$ cat config.mk
export PLATFORM = ihp-sg13g2
export DESIGN_NAME = fetch_unit
export DESIGN_NICKNAME = d
export VERILOG_FILES = /design/src/rtl/fetch_unit.sv
export SDC_FILE = /design/constraint.sdc
export NUM_CORES = 1
export LEC_CHECK = 0
export ABC_AREA = 1
export BUFFER_PORTS_ARGS = -buffer_cell sg13g2_buf_4
export CORE_AREA = 20 20 221 264
export DETAILED_ROUTE_END_ITERATION = 10
export DIE_AREA = 0 0 241 284
export GPL_TIMING_DRIVEN = 0
export PLACE_DENSITY = 0.84
export SKIP_CTS_REPAIR_TIMING = 1
export SLEW_MARGIN = 20
export SYNTH_ARGS = -nofsm -noshare
export SYNTH_HDL_FRONTEND = slang
export SYNTH_SLANG_ARGS = --single-unit
$ cat constraint.sdc
create_clock -name Clk -period 6.65 [get_ports Clk]
set_clock_uncertainty 0.1 [all_clocks]
set_input_delay 1.33 -clock Clk [delete_from_list [all_inputs] [get_ports Clk]]
set_output_delay 1.33 -clock Clk [all_outputs]
set_load 0.005 [all_outputs]
$ cat src/rtl/fetch_unit.sv
// Instruction-fetch front end: owns the fetch PC, issues one word request at a
// time to instruction memory over a req/ack handshake, and buffers returned
// words (tagged with their PC) in a small prefetch queue for decode.
//
// Ports:
//   Clk, reset          clock; synchronous active-high reset
//   redirect/_pc        taken branch/jump and its target (flushes the queue)
//   mem_req/mem_addr    registered fetch request; address stable while req=1
//   mem_ack/mem_rdata   response strobe and word, sampled only while mem_req=1
//   inst_valid/_ready   head-of-queue handshake to the consumer
//   inst_data/inst_pc   head entry (combinational from the queue)
//   fetch_pc            next address to be requested
module fetch_unit #(
    parameter int unsigned ADDR_W = 32,
    parameter int unsigned DATA_W = 32,
    parameter logic [ADDR_W-1:0] RESET_VEC = '0,
    parameter int unsigned QDEPTH = 4,
    parameter int unsigned INC = 4
) (
    input  logic              Clk,
    input  logic              reset,
    input  logic              redirect,
    input  logic [ADDR_W-1:0] redirect_pc,
    output logic              mem_req,
    output logic [ADDR_W-1:0] mem_addr,
    input  logic              mem_ack,
    input  logic [DATA_W-1:0] mem_rdata,
    output logic              inst_valid,
    input  logic              inst_ready,
    output logic [DATA_W-1:0] inst_data,
    output logic [ADDR_W-1:0] inst_pc,
    output logic [ADDR_W-1:0] fetch_pc
);

    localparam int unsigned PTR_W   = $clog2(QDEPTH);
    localparam int unsigned CNT_W   = PTR_W + 1;
    localparam int unsigned INC_LSB = $clog2(INC);
    localparam logic [ADDR_W-1:0] ALIGN_MASK = ~((ADDR_W'(1) << INC_LSB) - ADDR_W'(1));
    localparam logic [ADDR_W-1:0] INC_A      = ADDR_W'(INC);
    localparam logic [CNT_W-1:0]  FULL_CNT   = CNT_W'(QDEPTH);

    typedef enum logic [1:0] {
        S_IDLE  = 2'd0,
        S_WAIT  = 2'd1,
        S_FLUSH = 2'd2
    } state_t;

    state_t state, state_nxt;

    logic [DATA_W-1:0] q_data [QDEPTH];
    logic [ADDR_W-1:0] q_pc   [QDEPTH];
    logic [PTR_W-1:0]  rd_ptr, wr_ptr;
    logic [CNT_W-1:0]  count, count_after;

    logic              ack_live, do_push, do_pop, room;
    logic [ADDR_W-1:0] redirect_tgt, seq_pc;
    logic              req_nxt;
    logic [ADDR_W-1:0] addr_nxt, fetch_pc_nxt;

    // Redirect voids any push/pop in its cycle; the queue is cleared instead.
    assign ack_live     = mem_req & mem_ack;
    assign inst_valid   = (count != '0);
    assign do_pop       = inst_valid & inst_ready & ~redirect;
    assign do_push      = (state == S_WAIT) & ack_live & ~redirect;
    assign count_after  = count + CNT_W'(do_push) - CNT_W'(do_pop);
    assign room         = (count < FULL_CNT);
    assign redirect_tgt = redirect_pc & ALIGN_MASK;
    assign seq_pc       = mem_addr + INC_A;
    assign inst_data    = q_data[rd_ptr];
    assign inst_pc      = q_pc[rd_ptr];

    // State register.
    always_ff @(posedge Clk) begin
        if (reset) state <= S_IDLE;
        else       state <= state_nxt;
    end

    // Next-state logic.
    always_comb begin
        state_nxt = state;
        case (state)
            S_IDLE: begin
                if (redirect || room) state_nxt = S_WAIT;
            end
            S_WAIT: begin
                if (ack_live) begin
                    // Keep streaming while a slot remains for the next request.
                    if (!redirect && (count_after >= FULL_CNT)) state_nxt = S_IDLE;
                end else if (redirect) begin
                    state_nxt = S_FLUSH;
                end
            end
            S_FLUSH: begin
                if (ack_live) state_nxt = S_IDLE;
            end
            default: state_nxt = S_IDLE;
        endcase
    end

    // Next values of the registered request and fetch PC.
    always_comb begin
        req_nxt      = mem_req;
        addr_nxt     = mem_addr;
        fetch_pc_nxt = redirect ? redirect_tgt : fetch_pc;
        case (state)
            S_IDLE: begin
                if (redirect) begin
                    req_nxt  = 1'b1;
                    addr_nxt = redirect_tgt;
                end else if (room) begin
                    req_nxt  = 1'b1;
                    addr_nxt = fetch_pc;
                end
            end
            S_WAIT: begin
                if (ack_live) begin
                    if (redirect) begin
                        req_nxt  = 1'b1;
                        addr_nxt = redirect_tgt;
                    end else begin
                        fetch_pc_nxt = seq_pc;
                        if (count_after < FULL_CNT) begin
                            req_nxt  = 1'b1;
                            addr_nxt = seq_pc;
                        end else begin
                            req_nxt = 1'b0;
                        end
                    end
                end
                // Without ack the request holds its old address, even under redirect.
            end
            S_FLUSH: begin
                if (ack_live) req_nxt = 1'b0;
            end
            default: req_nxt = 1'b0;
        endcase
    end

    // Request, fetch PC and queue bookkeeping registers.
    always_ff @(posedge Clk) begin
        if (reset) begin
            mem_req  <= 1'b0;
            mem_addr <= RESET_VEC;
            fetch_pc <= RESET_VEC;
            rd_ptr   <= '0;
            wr_ptr   <= '0;
            count    <= '0;
        end else begin
            mem_req  <= req_nxt;
            mem_addr <= addr_nxt;
            fetch_pc <= fetch_pc_nxt;
            if (redirect) begin
                rd_ptr <= '0;
                wr_ptr <= '0;
                count  <= '0;
            end else begin
                if (do_push) wr_ptr <= wr_ptr + PTR_W'(1);
                if (do_pop)  rd_ptr <= rd_ptr + PTR_W'(1);
                count <= count_after;
            end
        end
    end

    // Queue storage; contents are don't-care until written.
    always_ff @(posedge Clk) begin
        if (do_push) begin
            q_data[wr_ptr] <= mem_rdata;
            q_pc[wr_ptr]   <= mem_addr;
        end
    end

endmodule

# --- Word-level counts from Yosys, hierarchy flattened ---
# Memory sizes are Yosys's and may differ from the RTL's. A register that Yosys moved wholly into a read port is not among the register bits.
# Index checks and enable logic that the tools add are counted.
totals:
  regBits: 74
  mem_bits_rw: 256
  in_bits: 69
  output_inout_bits: 130
  word_cells: 71
  memories: 2
op_classes:
  n_addsub: 5
  n_lt_le_gt_ge: 3
  eq_ne: 9
  muxes: 29
  bitwise_logic: 6
  reduce_logical: 10
memory_table:
  columns: ["name", "words", "width", "read_ports", "rd_clocked_by_memory_dff", "write_ports", "line", "text"]
  rows:
  - ["q_data", 4, 32, 1, 1, 1, "50", "logic [DATA_W-1:0] q_data [QDEPTH];"]
  - ["q_pc", 4, 32, 1, 1, 1, "51", "logic [ADDR_W-1:0] q_pc [QDEPTH];"]
op_table:
  columns: ["op", "count"]
  rows:
  - ["two-way mux 32 bit", 9]
  - ["one-hot mux 32 bit (2 select lines)", 1]
  - ["adder 32 x 3 -> 32 bit (second input constant)", 1]
  - ["two-way mux 2 bit", 9]
  - ["two-way mux 1 bit", 8]
  - ["AND reduction 4 bit", 2]
  - ["less-than comparator 3 bit (second input constant)", 2]
  - ["inequality test 2 bit (second input constant)", 3]
  - ["inequality test 3 x 2 -> 1 bit (second input constant)", 2]
  - ["inequality test 3 bit (second input constant)", 2]
  - ["one-hot mux 2 bit (3 select lines)", 1]
  - ["bitwise AND 1 bit", 5]
  - ["adder 2 x 1 -> 2 bit (second input constant)", 2]
  - ["adder 3 x 1 -> 3 bit", 1]
  - ["greater-or-equal comparator 3 bit (second input constant)", 1]
  - ["one-hot mux 1 bit (3 select lines)", 1]
  - ["AND reduction 3 bit", 1]
  - ["nonzero test 3 bit", 1]
  - ["subtractor 3 x 1 -> 3 bit", 1]
  - ["== test 2 x 1 -> 1 bit (second input constant)", 1]
  - ["== test 2 bit (second input constant)", 1]
  - ["logical NOT 2 bit", 1]
  - ["nonzero test 2 bit", 1]
  - ["OR reduction 2 bit", 1]
  - ["4 further kinds", 4]

# --- Logic depth before layout (Yosys ltp) ---
# Gate-level depths: netlist of the first run.
depth:
  ltp_word: 10
  depth_mapped: 20
  depth_no_buf: 18

# --- Worst setup path before layout of the first run ---
# OpenSTA, ideal clock, no wires.
synth_timing:
  kind: "input port to flip-flop"
  from: "in mem_ack"
  to: "reg mem_addr[11]"
  setup_time_ns: 0.129
  arrival_time_ns: 2.932
  required_time_ns: 6.421
  slack_ns: 3.489
  cell_stages: 16
  n_path_buf: 2
  path_cell_list: "nand2_1 -> nor2_1 -> inv_1 -> nor2_1 -> a21oi_1 -> nor2_1 -> nand2_1 -> o21ai_1 -> xnor2_1 -> nand2_1 -> nand2_1 -> buf_1 -> inv_1 -> buf_1 -> o21ai_1 -> a21oi_1"
synth_between:
  elab_chain_len: 8
  word_cells_on_any_way: 9
  cone_classes: "add/sub: 2; order compare: 1; eq/ne: 2; bitwise: 3; reduce/logical: 1"
synth_rtl:
  columns: ["element", "line", "text"]
  rows:
  - ["start, declared", "26", "input logic mem_ack,"]
  - ["bitwise AND 1 bit (*)", "61", "assign ack_live = mem_req & mem_ack;"]
  - ["bitwise AND 1 bit (2 in a row)", "64", "assign do_push = (state == S_WAIT) & ack_live & ~redirect;"]
  - ["adder 3 x 1 -> 3 bit", "65", "assign count_after = count + CNT_W'(do_push) - CNT_W'(do_pop);"]
  - ["subtractor 3 x 1 -> 3 bit", "65", null]
  - ["less-than comparator 3 bit", "122", "if (count_after < FULL_CNT) begin"]
  - ["inequality test 3 x 2 -> 1 bit (no line)", null, null]
  - ["AND reduction 4 bit (no line) (*)", null, null]
  - ["end signal, assigned", "150", "mem_addr <= addr_nxt;"]
  - ["end, declared", "25", "output logic [ADDR_W-1:0] mem_addr,"]
# Mark *: on every way between the ends. The rest lies on a longest branch, timed or not.
# A chain may end at the register's enable or synchronous reset.

# --- Final worst setup path of the first run ---
# Same ends and word-level chain as after synthesis.

==> results of run 1 <==
-- cells by family (layout without fill, tap and decap cells) --
kind of cell | Yosys count | after routing | share of synthesized area [%]
AOI/OAI and AO/OA | 629 | 629 | 20.6
xor gates and xnor gates | 5 | 5 | 0.252
buffers and inverters | 267 | 651 | 6.02
DFF | 332 | 332 | 56.5
muxes | 5 | 5 | 0.315
other | 1 | 332 | 0.0252
and+or+nand+nor | 618 | 618 | 16.2
-- registers in the layout, summed over array words and instances (netlist names), named ones only --
register and cells:
q_data 128, mem_req 1, wr_ptr 2, fetch_pc 32, rd_ptr 2, count 3
state 2, q_pc 128, mem_addr 32
-- report_power, final --
group / switching [mW] / internal, mW
Combinational: 0.670 / 0.517
Sequential: 0.130 / 3.10
Clock: 0.591 / 1.14
Total: 1.39 / 4.76
-- worst paths after layout --
kind | from | end | slack, ps | cells past startpoint
hold reg to reg | q_pc[0][1] | q_pc[0][1] | 190 | 2
setup reg to reg | state[0] | mem_addr[11] | 3210 | 21
setup / recovery | mem_ack | mem_addr[11] | 2740 | 19
hold / removal | q_pc[0][1] | q_pc[0][1] | 190 | 2
-- area by class of cell --
class | instances | area [sq um]
sequential | 332 | 16300
multi-input combinational | 1257 | 10800
fill | 2018 | 10400
timing repair buffer | 326 | 3770
tie | 332 | 2410
clock buffer | 57 | 2390
buffer | 139 | 1030
inverter | 128 | 699
clock inverter | 1 | 10.9
-- stage by stage --
stage	hold WS (ps)	total power, mW	std cells	worst slack, ps
4_1_cts	190	6.14	2571	2880
5_1_grt	198	6.35	2572	2620
6_report	189	6.15	2572	2740
3_5_place_dp	182	4.41	2513	2540
3_3_place_gp	177	4.34	2382	2650
2_1_floorplan	168	3.77	2188	3490
-- layer usage --
metal | global-route usage, % | share of wire, % | vias to the layer above
Metal5 | 0 | 0.10 | -
Metal4 | 1.70 | 10 | 15
Metal3 | 19.9 | 42 | 945
Metal2 | 34.7 | 48 | 7171
Metal1 | - | - | 7587
-- tightest hold or removal path, stage by stage (launching register included) --
cell and delay (ps):
dfrbpq_1 170, nand2_1 40, o21ai_1 40
-- cell usage in the layout, fill, tap and decap left out, drive strengths merged, types with 5 or more instances in the layout --
master  count
a21o       14
a21oi     234
a221oi      8
a22oi      67
and2        6
buf       522
dfrbpq    332
inv       129
mux2        5
nand2     472
nand2b      7
nand3      13
nand4       5
nor2       72
nor2b      13
nor3       28
o21ai     306
tiehi     332
==> results_dict.tcl, run 1 <==
set metrics [dict create \
    status "complete, no violations" \
    metal3_length_microns 30200 \
    drive_gt1_share_pct 10.3 \
    grt_pass1_wl_microns 109000 \
    placed_area_sq_um 34900 \
    numCtsBuffers 51 \
    synthTopCellsByCount "nand2_1 (471), dfrbpq_1 (332), o21ai_1 (306)" \
    worstMarginPinSlew_ps 418 \
    setup_tns_ps 0 \
    yosysTopAreaCellShare_pct 56.5 \
    clk_latency_ps 320 \
    metal2_length_microns 34800 \
    vias_per_cell 6.11 \
    initial_utilization_pct 60.2 \
    yosys_most_used_dff "dfrbpq_1" \
    ir_drop_mv 4.85 \
    cp_data_arrival_time_ps 4000 \
    yosysTopAreaCell "dfrbpq_1" \
    root_buffer "buf_8" \
    crit_path_max_fanout 8 \
    final_hold_viol_count 0 \
    rsz0062_at_grt "false" \
    powerDensity_nw_per_um2 165 \
    yosysWarnings 1 \
    crit_path_top_delay_cell "nor2_1" \
    setup_viol 0 \
    synth.most_common_cell "nand2_1" \
    netlist_area_sq_um 28800 \
    finalCritPeriodShare_pct 58.8 \
    die_y_microns 284 \
    clockBufferDepth 3 \
    slew_violations 0 \
    clock-sinks 332 \
    synth_cells 1857 \
    cp-start-kind "primary input" \
    grt_max_degree 11 \
    yosys-top-cells-area "dfrbpq_1 (57%), nand2_1 (12%), o21ai_1 (9.6%)" \
    n_tap_cell 0 \
    cpPeakStageDelay_ps 390 \
    finalCriticalPeriod_ps 3910 \
    grt_antenna_before_repair 0 \
    die_w_microns 241 \
    synthToLayoutAreaGrowth_pct 29.8 \
    pin_count 199 \
    h-tree-depth 3 \
    first_global_vias 15200 \
    routed_wl_microns 72500 \
    drtAntennaViolNets 0 \
    setup.worst_path.class "in2reg" \
    fin_area_sq_um 37400 \
    drc 0 \
    drv_fanout 0 \
    drt_iter0_markers 1249 \
    leakagePower_nw 900 \
    worstHoldPathType "reg2reg" \
    synth_seq_cells 332 \
    io_buffers 194 \
    cp-end-kind "flop" \
    num_antenna_cells 0 \
    rows 63 \
    fp.coreArea_sq_um 47800 \
    maxCapViolations 0 \
    critPathTopFamily "simple AND/OR/NAND/NOR gates" \
    slew_headroom_pct 83.3 \
    place_congestion 0.568 \
    required_ps 6740 \
    firstDrtPassIters 5 \
    avgSynthCellArea_sq_um 15.5 \
    synth_cell_types 31 \
    vias 15700 \
    worstPathCellList "buf_4 > nand2_1 > nor2_1 > inv_1 > nor2_1 > a21oi_1 > nor2_1 > nand2_1 > o21ai_1 > xnor2_1 > nand2_1 > nand2_1 > buf_1 > inv_1 > buf_1 > buf_1 > buf_1 > o21ai_1 > a21oi_1" \
    cts_tree "built" \
    place_hpwl_microns 56200 \
    post_drt_wl_per_cell_microns 28.2 \
    clk_pin_slew_ps 30 \
    finalNetCount 2636 \
    fmax_mhz 256 \
    critPathBufInv 7 \
    die_area_sq_um 68400 \
    utilization_pct 78.2 \
    wl_metal4_microns 7470 \
    grt_overflow 0 \
    gr-usage-all-layers_pct 13.6 \
    seq_area_frac_synth_pct 56.5 \
]
No activity file was read; power rests on OpenSTA's default activity.
==> run 2: changes to the inputs <==
--- a/config.mk
+++ b/config.mk
@@ -7,11 +7,11 @@
 export LEC_CHECK = 0
 export ABC_AREA = 1
 export BUFFER_PORTS_ARGS = -buffer_cell sg13g2_buf_4
-export CORE_AREA = 20 20 221 264
+export CORE_AREA = 20 20 236 282
 export DETAILED_ROUTE_END_ITERATION = 10
-export DIE_AREA = 0 0 241 284
+export DIE_AREA = 0 0 256 302
 export GPL_TIMING_DRIVEN = 0
-export PLACE_DENSITY = 0.84
+export PLACE_DENSITY = 0.77
 export SKIP_CTS_REPAIR_TIMING = 1
 export SLEW_MARGIN = 20
 export SYNTH_ARGS = -nofsm -noshare
==> constraint.sdc (replaced) <==
create_clock -name Clk -period 3.45 [get_ports Clk]
set_clock_uncertainty 0.1 [all_clocks]
set_input_delay 0.69 -clock Clk [delete_from_list [all_inputs] [get_ports Clk]]
set_output_delay 0.69 -clock Clk [all_outputs]
set_load 0.005 [all_outputs]
==> run 2 against run 1 <==
- routed wire length hardly changed
- power grew 93%
- die area increased by 13%
- critical path type is now reg2reg
- largest power group unchanged
- final cell count about the same
- clock-buffer cell count stayed put
- sequential power up 93%
- sequential cell count unchanged
- highest routed layer unchanged
- utilization is 11 points lower
- critical endpoint is now mem_addr[28]
- via count shrank 2.1%
- sequential share of layout area about the same
==> results_dict.tcl, run 2 (synthesis gave the netlist of run 1 again) <==
set metrics [dict create \
    status "complete, no violations" \
    clock-sinks 332 \
    r2r.worst_path.cells 20 \
    largestRegisters "q_data (128), q_pc (128)" \
    fmax_mhz 327 \
    placed_area_sq_um 35000 \
    finalCriticalPeriod_ps 3060 \
    worstHoldPathType "reg2reg" \
    regToRegSetupSlack_ps 390 \
    final_common_cell "nand2_1" \
    h-tree-depth 3 \
    worst_slack_ps 391 \
    rsz0062_at_grt "false" \
    grt_pass1_wl_microns 109000 \
    worstMarginPinSlew_ps 308 \
    slew_violations 0 \
    drt_iter0_markers 1195 \
    grt_antenna_before_repair 0 \
    gr-usage-all-layers_pct 12.2 \
    fill_cells 2675 \
    routed_wl_microns 72500 \
    die_y_microns 302 \
    synthToLayoutAreaGrowth_pct 29.9 \
    utilization_pct 67.5 \
    post_drt_wl_per_cell_microns 28.2 \
    clockBufferDepth 3 \
    place_congestion 0.560 \
    numCtsBuffers 51 \
    leakagePower_nw 1360 \
    clk_pin_slew_ps 30 \
    slew_headroom_pct 87.7 \
    p_sw_share_pct 22.6 \
    cts_tree "built" \
    holdPathStages 2 \
    finalNetCount 2637 \
    p_sw_mw 2.67 \
    min_from "q_data[2][12]" \
    cp_data_arrival_time_ps 3150 \
    post-place-ws_ps 31.8 \
    required_ps 3540 \
    power_frac_seq_pct 52.5 \
    ir_drop_mv 7.37 \
    min_to "q_data[2][12]" \
    powerDensity_nw_per_um2 317 \
    setup_tns_ps 0 \
    place_hpwl_microns 57200 \
    first_global_vias 15200 \
    final_cell_mix "nand2_1 (471), dfrbpq_1 (332), tiehi (332), o21ai_1 (306), buf_1 (268)" \
    r2r_start "mem_addr[2]" \
    root_buffer "buf_8" \
    fp.coreArea_sq_um 55400 \
    finalCritPeriodShare_pct 88.7 \
    setup.worst_path.class "reg2reg" \
    setup_viol 0 \
    die_w_microns 256 \
    initial_utilization_pct 51.9 \
    vias_per_cell 5.98 \
    die_area_sq_um 77300 \
    p_comb_share_pct 19.2 \
    io_buffers 194 \
    num_antenna_cells 0 \
    final_hold_viol_count 0 \
    crit_path_max_fanout 6 \
    pin_count 199 \
    clk_latency_ps 330 \
    maxCapViolations 0 \
    vias 15400 \
    cp-start-kind "flop" \
    n_tap_cell 0 \
    cp-end-kind "flop" \
    internal-power_mw 9.17 \
    drc 0 \
    clkPwrFrac_pct 28.3 \
    fin_area_sq_um 37400 \
    grt_max_degree 9 \
    drtAntennaViolNets 0 \
    drive_gt1_share_pct 10.5 \
    grt_overflow 0 \
    rows 68 \
    firstDrtPassIters 5 \
    drv_fanout 0 \
    reg2reg_to "mem_addr[28]" \
]
-- run 2: changes by cell type in the layout (fill, tap and decap cells not counted), sizes merged --
cell and change:
buf +1
-- run 2: worst max-delay path by stage --
stage	start	to	cells past startpoint	slack [ps]
after floorplan	mem_ack	mem_addr[11]	16	930
after global placement	mem_ack	mem_addr[11]	17	190
after detailed placement	mem_ack	mem_addr[11]	19	30
after CTS	state[0]	mem_addr[11]	21	200
after global routing	mem_addr[3]	fetch_pc[28]	18	50
final	mem_addr[2]	mem_addr[28]	20	390
-- run 2: worst max-delay path, stage by stage, from the launching register on --
cell      delay [ps]
dfrbpq_1         200
buf_8            100
nand3_1          160
nor3_2           180
nand4_1          300
nor3_2           200
nand4_1          220
nor3_2           160
nand4_1          210
nor3_2           160
nand4_1          160
buf_4            120
nor2_2            80
nand2_2           90
nor2_2            70
inv_1             60
nand2_1           40
nand3_1          110
nand3_1           70
nand2_1           50
a21oi_1           60
-- run 2: power by group through the flow --
stage,Clock (mW),Combinational (mW),Sequential [mW]
final,3.35,2.27,6.22
after detailed placement,0,2.26,6.26
after global placement,0,2.15,6.24
after global routing,3.48,2.52,6.26
after CTS,3.36,2.28,6.21
after floorplan,0,1.09,6.18
-- run 2: per-stage QoR --
stage	cells	hold WS, ps	total power [mW]
finish	2573	188	11.8
global route	2573	199	12.3
CTS	2572	190	11.9
detailed placement	2514	181	8.52
global placement	2382	177	8.39
floorplan	2188	168	7.27
-- run 2: cell type report --
class | count | area (sq um) | area share (%)
Buffer | 139 | 1030 | 2.77
Clock buffer | 57 | 2390 | 6.39
Clock inverter | 1 | 10.9 | 0.0291
Inverter | 128 | 699 | 1.87
Multi-Input combinational cell | 1257 | 10800 | 28.9
Sequential cell | 332 | 16300 | 43.5
Tie cell | 332 | 2410 | 6.45
Timing Repair Buffer | 327 | 3790 | 10.1
-- run 2: routing by layer --
layer	global-route usage [%]	part of all wire (%)	routed length, microns
Metal3	18.3	43	31200
Metal2	31.2	49	35900
Metal4	0.909	7.5	5400
Metal5	0	0.048	35
